### src/rtl/sw.sv
// sw: 4x4 wormhole crossbar with a flit FIFO on every input and a
// round-robin arbiter plus registered flit output on every output.
module sw #(
    parameter int PKTW       = 9,
    parameter int FIFO_DEPTH = 16
) (
    input  logic          clk,
    input  logic          rst,
    input  logic [PKTW:0] i0,
    input  logic [PKTW:0] i1,
    input  logic [PKTW:0] i2,
    input  logic [PKTW:0] i3,
    output logic [PKTW:0] o0,
    output logic [PKTW:0] o1,
    output logic [PKTW:0] o2,
    output logic [PKTW:0] o3
);
    localparam int AW = $clog2(FIFO_DEPTH);
    localparam logic [1:0] T_IDLE = 2'b00;
    localparam logic [1:0] T_HEAD = 2'b10;
    localparam logic [1:0] T_TAIL = 2'b11;
    localparam logic [AW:0] FULL = (AW + 1)'(FIFO_DEPTH);

    logic [PKTW:0] din  [4];
    logic [PKTW:0] dout [4];
    logic [PKTW:0] front[4];
    logic [PKTW:0] mem  [4][FIFO_DEPTH];
    logic [AW-1:0] rd_ptr[4];
    logic [AW-1:0] wr_ptr[4];
    logic [AW:0]   cnt   [4];
    logic [3:0]    empty;
    logic [3:0]    open;
    logic [3:0]    push;
    logic [3:0]    pop;
    logic [3:0]    busy;
    logic [3:0]    req   [4];

    logic [3:0]    locked;
    logic [1:0]    src   [4];
    logic [1:0]    prio  [4];
    logic [3:0]    fwd;
    logic [3:0]    rel;
    logic [3:0]    grant_v;
    logic [1:0]    grant_s[4];

    assign din[0] = i0;
    assign din[1] = i1;
    assign din[2] = i2;
    assign din[3] = i3;
    assign o0 = dout[0];
    assign o1 = dout[1];
    assign o2 = dout[2];
    assign o3 = dout[3];

    // FIFO status and head-of-queue flit per input
    always_comb begin
        for (int p = 0; p < 4; p++) begin
            empty[p] = (cnt[p] == '0);
            front[p] = mem[p][rd_ptr[p]];
        end
    end

    // Accept heads always, bodies/tails only inside an open packet, never when full
    always_comb begin
        push = '0;
        for (int p = 0; p < 4; p++) begin
            if (din[p][PKTW-:2] == T_HEAD)
                push[p] = 1'b1;
            else if (din[p][PKTW-:2] != T_IDLE && open[p])
                push[p] = 1'b1;
            if (cnt[p] == FULL)
                push[p] = 1'b0;
        end
    end

    // Locked outputs pull one flit per cycle; a forwarded tail releases the lock
    always_comb begin
        pop = '0;
        fwd = '0;
        rel = '0;
        for (int o = 0; o < 4; o++) begin
            if (locked[o] && !empty[src[o]]) begin
                fwd[o] = 1'b1;
                pop[src[o]] = 1'b1;
                if (front[src[o]][PKTW-:2] == T_TAIL)
                    rel[o] = 1'b1;
            end
        end
    end

    // An input stays busy while an output holds it, except on its release cycle
    always_comb begin
        busy = '0;
        for (int o = 0; o < 4; o++) begin
            if (locked[o] && !rel[o])
                busy[src[o]] = 1'b1;
        end
    end

    // Request matrix: free input whose queued head flit targets output o
    always_comb begin
        for (int i = 0; i < 4; i++) begin
            for (int o = 0; o < 4; o++) begin
                req[i][o] = !empty[i] && !busy[i]
                    && (front[i][PKTW-:2] == T_HEAD)
                    && (front[i][1:0] == 2'(o));
            end
        end
    end

    // Round-robin search; a releasing output re-arbitrates in the same
    // cycle from the updated pointer so packets can run back-to-back
    always_comb begin
        logic [1:0] start;
        logic [1:0] idx;
        start   = '0;
        idx     = '0;
        grant_v = '0;
        for (int o = 0; o < 4; o++) begin
            grant_s[o] = '0;
            start = rel[o] ? src[o] + 2'd1 : prio[o];
            if (!locked[o] || rel[o]) begin
                for (int k = 0; k < 4; k++) begin
                    idx = start + 2'(k);
                    if (!grant_v[o] && req[idx][o]) begin
                        grant_v[o] = 1'b1;
                        grant_s[o] = idx;
                    end
                end
            end
        end
    end

    // FIFO pointers, occupancy and per-input packet-open tracking
    always_ff @(posedge clk or posedge rst) begin
        if (rst) begin
            open <= '0;
            for (int p = 0; p < 4; p++) begin
                rd_ptr[p] <= '0;
                wr_ptr[p] <= '0;
                cnt[p]    <= '0;
            end
        end else begin
            for (int p = 0; p < 4; p++) begin
                if (push[p])
                    wr_ptr[p] <= wr_ptr[p] + AW'(1);
                if (pop[p])
                    rd_ptr[p] <= rd_ptr[p] + AW'(1);
                cnt[p] <= cnt[p] + (AW + 1)'(push[p]) - (AW + 1)'(pop[p]);
                if (din[p][PKTW-:2] == T_HEAD)
                    open[p] <= 1'b1;
                else if (din[p][PKTW-:2] == T_TAIL)
                    open[p] <= 1'b0;
            end
        end
    end

    // FIFO storage; contents are don't-care while the pointers say empty
    always_ff @(posedge clk) begin
        for (int p = 0; p < 4; p++) begin
            if (push[p])
                mem[p][wr_ptr[p]] <= din[p];
        end
    end

    // Output locks, priority pointers and registered output flits
    always_ff @(posedge clk or posedge rst) begin
        if (rst) begin
            locked <= '0;
            for (int o = 0; o < 4; o++) begin
                src[o]  <= '0;
                prio[o] <= '0;
                dout[o] <= '0;
            end
        end else begin
            for (int o = 0; o < 4; o++) begin
                if (grant_v[o]) begin
                    locked[o] <= 1'b1;
                    src[o]    <= grant_s[o];
                end else if (rel[o]) begin
                    locked[o] <= 1'b0;
                end
                if (rel[o])
                    prio[o] <= src[o] + 2'd1;
                dout[o] <= fwd[o] ? front[src[o]] : '0;
            end
        end
    end
endmodule

### config.mk
export PLATFORM = asap7
export DESIGN_NAME = sw
export DESIGN_NICKNAME = d
export VERILOG_FILES = /design/src/rtl/sw.sv
export SDC_FILE = /design/constraint.sdc
export NUM_CORES = 1
export LEC_CHECK = 0
export BUFFER_PORTS_ARGS = -buffer_cell BUFx2_ASAP7_75t_R
export CAP_MARGIN = 20
export CORE_AREA = 2 2 38 29.3
export CORNER = TC
export CTS_BUF_LIST = BUFx8_ASAP7_75t_R BUFx16f_ASAP7_75t_R
export DETAILED_ROUTE_END_ITERATION = 8
export DIE_AREA = 0 0 40 31.3
export PLACE_DENSITY = 0.83
export SYNTH_ARGS = -nofsm -noshare
export SYNTH_HDL_FRONTEND = slang
export SYNTH_SLANG_ARGS = --single-unit
### constraint.sdc
# times in ps, capacitances in fF
create_clock -name clk -period 480 [get_ports clk]
set_clock_uncertainty 5 [all_clocks]
set_input_delay 96 -clock clk [delete_from_list [all_inputs] [get_ports clk]]
set_output_delay 96 -clock clk [all_outputs]
set_load 0.5 [all_outputs]
Yosys cells after proc, flatten, opt, wreduce, memory -nomap -nowiden:

Memory sizes are Yosys's and may differ from the RTL's.
Cells that the tools add are included.

* flip-flop bits (word level): 116
* bits in latches: 0
* bits in writable memories: 640
* bits in read-only memories: 0
* bits of input ports: 42
* output and inout bits: 40
* logic and storage cells: 495
* memories kept: 1

Memories
* mem: depth 4, width 160, rd ports 4, clocked after Yosys merged registers in 0, wr ports 4, line 27 `logic [PKTW:0] mem [4][FIFO_DEPTH];`

* add/sub/neg operators: 32
* $mul: 0
* divide/modulo/power cells: 0
* magnitude comparators: 40
* equal/unequal tests: 32
* shift operators: 0
* mux-type cells: 212
* bitwise operators: 34
* reductions and logical operators: 112

Operators by type and width (count)
* 160-bit two-way mux: 4
* 10-bit two-way mux: 24
* 10-bit binary-select mux with 4-bit select: 4
* 10-bit demux with 4-bit select: 4
* 4-bit binary-select mux with 2-bit select: 16
* 1-bit two-way mux: 92
* 10-bit binary-select mux with 2-bit select: 4
* 2-bit two-way mux: 32
* 4-bit two-way mux: 16
* 3-bit >= comparator, second input constant: 20
* 2-bit NOT with 3-bit output: 20
* 1-bit logical AND: 56
* 2-bit equality test, second input constant: 24
* 5-bit >= comparator, second input constant: 8
* 4-bit NOT with 5-bit output: 8
* 4-bit by 1-bit adder with 4-bit output, second input constant: 8
* 1-bit logical NOT: 32
* 3-bit two-way mux: 8
* 4-bit bitwise OR: 6
* 2-bit nonzero test: 12
* 5-bit by 1-bit adder with 5-bit output: 4
* 5-bit equality test, second input constant: 4
* 5-bit logical NOT: 4
* 5-bit by 1-bit < comparator with 1-bit output, second input constant: 4
* 10 further kinds: 48

Depth between registers and ports, before layout:

Gate-level depths: netlist of the first run.

* word-level depth: 41
* depth in mapped cells: 16

Worst setup path after synthesis of the first run:

Ideal clock, no wire load.

* path type: flip-flop to flip-flop
* start point: reg cnt[16] (netlist name)
* end point: reg cnt[4] (netlist name)
* library setup time: 18.9 ps
* arrival time: 469.2 ps
* data required time: 456.1 ps
* slack: -13.0 ps
* cell stages (with the launch flop): 15
* path buffers: 1
* clock period less this slack: 493.0 ps
* path through: DFFASRHQNx1 -> AND4x1 -> AND2x2 -> AO32x1 -> AO221x1 -> NOR2x1 -> BUFx2 -> AOI221x1 -> XNOR2x2 -> NOR2x1 -> FAx1 -> OR4x1 -> INVx1 -> AO21x1 -> XNOR2x2

* longest elaborated chain between the ends: 13
* elaborated cells between the ends (all ways): 25
* those cells by class: 1 x add/sub; 12 x mux; 3 x bitwise; 9 x reduce/logical

RTL lines
* start: declaration: line 30 `logic [AW:0] cnt [4];`
* start signal: indexed assignment: line 149 `cnt[p] <= cnt[p] + (AW + 1)'(push[p]) - (AW + 1)'(pop[p]);`
* 5-bit logical NOT (*): line 58 `empty[p] = (cnt[p] == '0);`
* 1-bit binary-select mux with 2-bit select: line 82 `if (locked[o] && !empty[src[o]]) begin`
* 1-bit two-way mux (implied by the code): line 82
* 1-bit logical NOT: line 82
* 1-bit logical AND: line 82
* 4-bit two-way mux: line 82
* 4-bit bitwise OR (no line)
* 4-bit two-way mux: line 82
* 4-bit bitwise OR (no line)
* 4-bit two-way mux: line 82
* 4-bit bitwise OR (no line)
* 4-bit two-way mux (*): line 82
* 5-bit by 1-bit subtractor with 5-bit output (*): line 149

Mark *: on every way between the ends. The rest lies on a longest branch, timed or not. The select of a mux whose other input is x is not followed.
A chain may end at the register's enable or synchronous reset.

Worst setup path after layout of the first run:

* start point: reg rd_ptr[12] (netlist name)
* end point: reg src[0] (netlist name)

* longest elaborated chain between the ends: 40
* elaborated cells between the ends (all ways): 101
* those cells by class: 3 x add/sub; 6 x eq/ne; 53 x mux; 8 x bitwise; 31 x reduce/logical

RTL lines
* start: declaration: line 28 `logic [AW-1:0] rd_ptr[4];`
* start signal: indexed assignment: line 148 `rd_ptr[p] <= rd_ptr[p] + AW'(1);`
* 4-bit NOT with 5-bit output (implied by the code) (*): line 59 `front[p] = mem[p][rd_ptr[p]];`
* 10-bit binary-select mux with 4-bit select (*): line 59
* 10-bit two-way mux (implied by the code) (*) (2 in a row): line 59
* 10-bit binary-select mux with 2-bit select: line 85 `if (front[src[o]][PKTW-:2] == T_TAIL)`
* 10-bit two-way mux (implied by the code) (2 in a row): line 85
* 2-bit equality test: line 85
* 1-bit two-way mux: line 85
* 1-bit two-way mux: line 82
* [... 22 more ...]
* 1-bit logical NOT: line 125 `if (!grant_v[o] && req[idx][o]) begin`
* 1-bit logical AND: line 125
* 1-bit two-way mux: line 125
* 1-bit two-way mux: line 122 `if (!locked[o] || rel[o]) begin`
* 1-bit logical NOT: line 125
* 1-bit logical AND: line 125
* 2-bit two-way mux or 1-bit two-way mux (tied branches): line 125
* 2-bit two-way mux or 1-bit two-way mux (tied branches): line 122
* end signal: indexed assignment: line 179 `src[o] <= grant_s[o];`
* end: declaration: line 39 `logic [1:0] src [4];`

Marked as above.

==> flow_metrics.tcl, run 1 <==
set metrics [dict create \
    first_global_vias 33200 \
    ctsRootBufferMaster "BUFx8" \
    m2_usage_pct 26.7 \
    h-tree-depth 2 \
    ys_seq_area_share_pct 41.9 \
    fin_crit_sh_pct 105 \
    ff2ff_path_depth 14 \
    ys.warnings.count 1 \
    fp.dieH_um 31.3 \
    critical_path.top_delay_family "compound AO/OA/AOI/OAI gates" \
    post-route-min-period_ps 504 \
    setup_ws_ps -23.9 \
    critPathMaxStageDelay_ps 70 \
    use_m4_pct 3.16 \
    async_flop_share_pct 15.3 \
    final_nets 4570 \
    r2r_setup_slack_ps -24 \
    timing.critical_path.buf_inv 2 \
    clock-sinks 756 \
    r2r_end "src[0]" \
    ys_types 51 \
    vias 37800 \
    dp_hpwl_mm 7.88 \
    slew_violations 0 \
    area_growth_syn_to_layout_pct 6.03 \
    fin_setup_tns_ps -181 \
    setup_violations 11 \
    r2r_start "rd_ptr[12]" \
    cts_tree "built" \
    wl_mm 11.5 \
    drt-initial-drc-count 959 \
    final_hold_viol_count 0 \
    cts.hold.buffers_added 0 \
    max-vdd-ir-drop_mv 6.40 \
    path_clk_slew_ps 26 \
    maxCapViolCount 0 \
    cp.arrival_ps 575 \
    io_buffer_count 81 \
    hp-start "i2[9]" \
    core_area_um2 970 \
    drc_errors 0 \
    ant_nets 0 \
    grt_pass1_wl_mm 17.6 \
    pin_count 82 \
    dieArea_mm2 0.00125 \
    drive_gt1_share_pct 26.6 \
    yosysTopAreaCell "DFFHQNx1" \
    rows 100 \
    worstPathMaxFanout 7 \
    synth_commonest_cells "762 x AO21x1, 640 x DFFHQNx1, 628 x NOR2x1, 389 x INVx1, 334 x NAND2x1" \
    hold-path-endpoint "mem[2][19]" \
    design_area_um2 584 \
    crit_chain "BUFx10 -> BUFx12f -> NAND2x1 -> OA211x2 -> OR4x1 -> NAND3x2 -> AOI22x1 -> OA211x2 -> AO21x1 -> AND4x2 -> NAND2x2 -> AO32x1 -> AND2x2 -> AO31x2" \
    mappedNetlistArea_um2 551 \
    wl_per_cell_um 2.39 \
    placed_area_um2 564 \
    crit_required_ps 551 \
    critical_path_class "reg -> reg" \
    gp_congestion 0.609 \
    ys_seq_elements 756 \
    numCtsBuffers 40 \
    cp-end-kind "register" \
    yosysTopAreaCellShare_pct 33.9 \
    grt_remaining_overflow 0 \
    synth_most_common_cell "AO21x1" \
    relSlewSlack_pct 42.7 \
    grt.busiest_layer "M2" \
    grt_max_degree 58 \
    p_per_area_mw_per_mm2 20500 \
    clock_path_buffers 3 \
    hold_depth 2 \
    crit_top_cell "OA211x2" \
    max_freq_mhz 1980 \
    start_util_pct 56.8 \
    track_usage_pct 10.7 \
    avgSynthCellArea_um2 0.126 \
    syn_inst 4385 \
    globalRoutem3Util_pct 20.7 \
    synthTopCellsByArea "DFFHQNx1 34%, AO21x1 12%, NOR2x1 10%" \
    cpMaxStageDelayCell "DFFASRHQNx1" \
    worst_slew_pin_slew_ps 183 \
    synthFlopType "DFFHQNx1" \
    p_leak_nw 465 \
    rsz0062_at_grt "yes" \
    drt_pass1_iterations 6 \
    hold_class "in -> reg" \
    clk_latency_ps 103 \
    outcome "finished with violations" \
    antennaDiodeCount 0 \
    cp-start-kind "register" \
    die_x_um 40 \
    violations "setup timing" \
    avgViaCountPerCell 7.87 \
]
-- placed cells by master, fill, tap and decap left out, types with 33 or more instances in the layout --
master | synthesis | routed
AO21x1 | 762 | 761
DFFHQNx1 | 640 | 640
NOR2x1 | 628 | 627
INVx1 | 389 | 388
NAND2x1 | 334 | 332
OA211x2 | 294 | 294
BUFx3 | 10 | 214
AND2x2 | 190 | 188
OA21x2 | 161 | 161
OR3x1 | 121 | 121
DFFASRHQNx1 | 116 | 116
TIEHIx1 | 1 | 116
BUFx2 | 326 | 81
AND3x1 | 77 | 76
OR2x2 | 68 | 68
OAI21x1 | 44 | 44
XNOR2x2 | 41 | 41
BUFx16f | 0 | 41
BUFx6f | 13 | 33
-- worst max-delay path by stage --
stage / cells after the start / slack (ps) / startpoint / end
finish: 14 / -24 / rd_ptr[12] / src[0]
global route: 14 / -32 / rd_ptr[12] / src[0]
CTS: 14 / -17 / rd_ptr[12] / src[0]
detailed placement: 13 / -18 / rd_ptr[12] / src[3]
global placement: 13 / -8 / rd_ptr[12] / src[2]
floorplan: 14 / -12 / cnt[16] / cnt[4]
-- state kept, by name (all words and copies together) (netlist names), 8 cells and up --
name and count:
o0 10, cnt 20, wr_ptr 16, o3 10
rd_ptr 16, prio 8, o2 10, o1 10
src 8, mem 640
-- cells by family after synthesis --
group	Yosys count	share of synthesized area, %
xor gates and xnor gates	46	1.34
and+or+nand+nor	1474	23.8
AOI/OAI and AO/OA	1359	24.8
DFF	756	41.9
adders and majority gates	4	0.148
buffers and inverters	745	8.04
other	1	0.00794
-- metrics by stage --
| step | power, mW | cells | setup slack [ps] | util, % | hold WS, ps |
|---|---|---|---|---|---|
| 3_3_place_gp | 10.4 | 4711 | -8.29 | 58.2 | 51.1 |
| 3_5_place_dp | 10.5 | 4711 | -17.8 | 58.2 | 52.6 |
| 6_report | 12.0 | 4806 | -23.9 | 60.2 | 17.9 |
| 5_1_grt | 12.4 | 4806 | -32.0 | 60.2 | 13.5 |
| 4_1_cts | 11.9 | 4796 | -17.2 | 60.1 | 16.0 |
| 2_1_floorplan | 9.60 | 4500 | -12.4 | - | 49.3 |
-- where the power goes --
group	switching (mW)	internal, mW	total, mW
Clock	0.664	0.681	1.34
Sequential	0.735	3.63	4.36
Combinational	2.90	3.38	6.28
-- repair_timing --
| action | CTS | global route |
|---|---|---|
| setup endpoints to repair | 11 | 28 |
| cloned | 2 | 0 |
| pin swaps | 21 | 25 |
| setup buffers | 10 | 10 |
| resized for setup | 20 | 14 |
-- cell type report --
| cell class | instances | area, µm² |
|---|---|---|
| Clock buffer | 52 | 15.1 |
| Sequential cell | 756 | 231 |
| Timing Repair Buffer | 333 | 30.2 |
| Multi-Input combinational cell | 2884 | 277 |
| Inverter | 393 | 17.3 |
| Tie cell | 116 | 5.07 |
| Clock inverter | 21 | 1.90 |
| Fill cell | 4737 | 385 |
| Tap cell | 251 | 7.32 |
-- layer usage --
layer	wire (µm)	part of all wire, %
M7	0	0
M6	31	0.27
M5	222	1.9
M4	1610	14
M3	5300	46
M2	4330	38
Power figures use the tool's default switching activity.
==> inputs of run 2 (changes only) <==
PLACE_DENSITY = 0.89   (was 0.83)
==> flow_metrics.tcl, run 2 (synthesis gave the netlist of run 1 again) <==
set metrics [dict create \
    die_x_um 40 \
    crit_chain "BUFx3 -> BUFx6f -> NOR2x1 -> AO21x1 -> AO32x1 -> OA21x2 -> OA211x2 -> OR4x1 -> AO21x1 -> AND5x2 -> NAND2x1 -> OA21x2 -> OA222x2 -> AO21x2" \
    max_freq_mhz 1960 \
    setup_violations 13 \
    cts.hold.buffers_added 0 \
    io_buffer_count 81 \
    grt_pass1_wl_mm 18.0 \
    clock-sinks 756 \
    vias 38300 \
    fin_util_pct 60.1 \
    numCtsBuffers 39 \
    power_mw 11.9 \
    clk_latency_ps 104 \
    relSlewSlack_pct 36.5 \
    wl_mm 11.7 \
    drive_gt1_share_pct 26.2 \
    drt_pass1_iterations 4 \
    antennaDiodeCount 0 \
    hold_class "in -> reg" \
    max-vdd-ir-drop_mv 7.35 \
    critical_path_class "reg -> reg" \
    ctsRootBufferMaster "BUFx8" \
    clock_path_buffers 3 \
    maxCapViolCount 0 \
    fillers 4505 \
    rsz0062_at_grt "yes" \
    drc_errors 0 \
    worstPathMaxFanout 8 \
    track_usage_pct 10.9 \
    p_per_area_mw_per_mm2 20400 \
    mostFrequentLayoutCells "760 x AO21x1, 640 x DFFHQNx1, 627 x NOR2x1" \
    first_global_vias 34000 \
    grt_remaining_overflow 0 \
    final_common_cell "AO21x1" \
    gp_congestion 0.653 \
    avgViaCountPerCell 7.99 \
    post-route-min-period_ps 509 \
    p_leak_nw 462 \
    core_area_um2 970 \
    drt-initial-drc-count 1214 \
    cpMaxStageDelayCell "DFFASRHQNx1" \
    start_util_pct 56.8 \
    fp.dieH_um 31.3 \
    pre_cts_ws_ps -13.4 \
    dieArea_mm2 0.00125 \
    crit_required_ps 550 \
    grt_max_degree 59 \
    cp-start-kind "register" \
    final_nets 4562 \
    setup_ws_ps -29.3 \
    rows 100 \
    pin_count 82 \
    largest_reg_flops 640 \
    wl_per_cell_um 2.44 \
    path_clk_slew_ps 17 \
    layout.cells.non_filler 4796 \
    h-tree-depth 2 \
    slew_violations 0 \
    cts_tree "built" \
    final_hold_viol_count 0 \
    cp.arrival_ps 580 \
    area_growth_syn_to_layout_pct 5.69 \
    violations "setup timing" \
    placed_cells 4712 \
    fin_crit_sh_pct 106 \
    outcome "finished with violations" \
    dp_hpwl_mm 8.09 \
    worst_slew_pin_slew_ps 203 \
    ant_nets 0 \
    critPathMaxStageDelay_ps 68 \
    cp-end-kind "register" \
]
-- run 2: path summary, 6_finish.rpt --
path | depth (start not counted) | startpoint | end | slack [ps]
worst max-delay path | 14 | rd_ptr[8] | src[5] | -29
worst min-delay path | 2 | i2[9] | mem[2][19] | 23
worst max register to register | 14 | rd_ptr[8] | src[5] | -29
worst min register to register | 1 | open[2] | open[2] | 51
max in group asynchronous | 3 | rst | src[5] | 318
min in group asynchronous | 2 | rst | o1[4] | 30
-- run 2: per-layer routing --
layer | track usage (%) | up-vias | routed length [µm]
M3 | 21.0 | 2952 | 5370
M7 | 0 | - | 0
M6 | 0 | 2 | 26
M2 | 26.4 | 20400 | 4080
M5 | 1.79 | 20 | 289
M4 | 3.92 | 291 | 1940
M1 | - | 14700 | -
-- run 2: power by group --
group / leakage [nW] / internal [mW] / switching [mW]
sequential: 167 / 3.63 / 0.741
clock: 23.4 / 0.639 / 0.642
combinational: 271 / 3.34 / 2.91
total: 462 / 7.60 / 4.29
-- run 2: what timing repair did --
action / 4_1_cts / 5_1_grt
setup buffers: 3 / 7
pin swaps: 7 / 19
gates resized for setup: 15 / 15
setup endpoints to repair: 8 / 37
cloned: 3 / 1
-- run 2: per-stage QoR --
stage          TNS [ps]  hold WS (ps)  area, µm²
6_report           -210          22.8        582
4_1_cts            -108          18.0        581
3_5_place_dp      -44.6          51.3        564
5_1_grt            -349          17.5        582
3_3_place_gp      -6.15          51.2        564
2_1_floorplan     -31.1          49.3        556
-- run 2: critical path, delay by kind of cell, from the launching register on --
| kind | cells | cell delay, ps |
|---|---|---|
| AO/OA/AOI/OAI | 8 | 234 |
| buffers and inverters | 2 | 49 |
| flip-flops | 1 | 68 |
| AND/OR/NAND/NOR | 4 | 126 |
-- run 2: cell type report --
cell class / count / area, µm² / share of cell area (%)
tie cells: 116 / 5.07 / 0.871
clock inverters: 19 / 1.65 / 0.283
well taps: 251 / 7.32 / 1.26
flip-flops and latches: 756 / 231 / 39.6
repair buffers: 326 / 29.2 / 5.02
clock buffers: 51 / 14.3 / 2.46
inverters: 393 / 17.3 / 2.97
multi-input cells: 2884 / 277 / 47.5
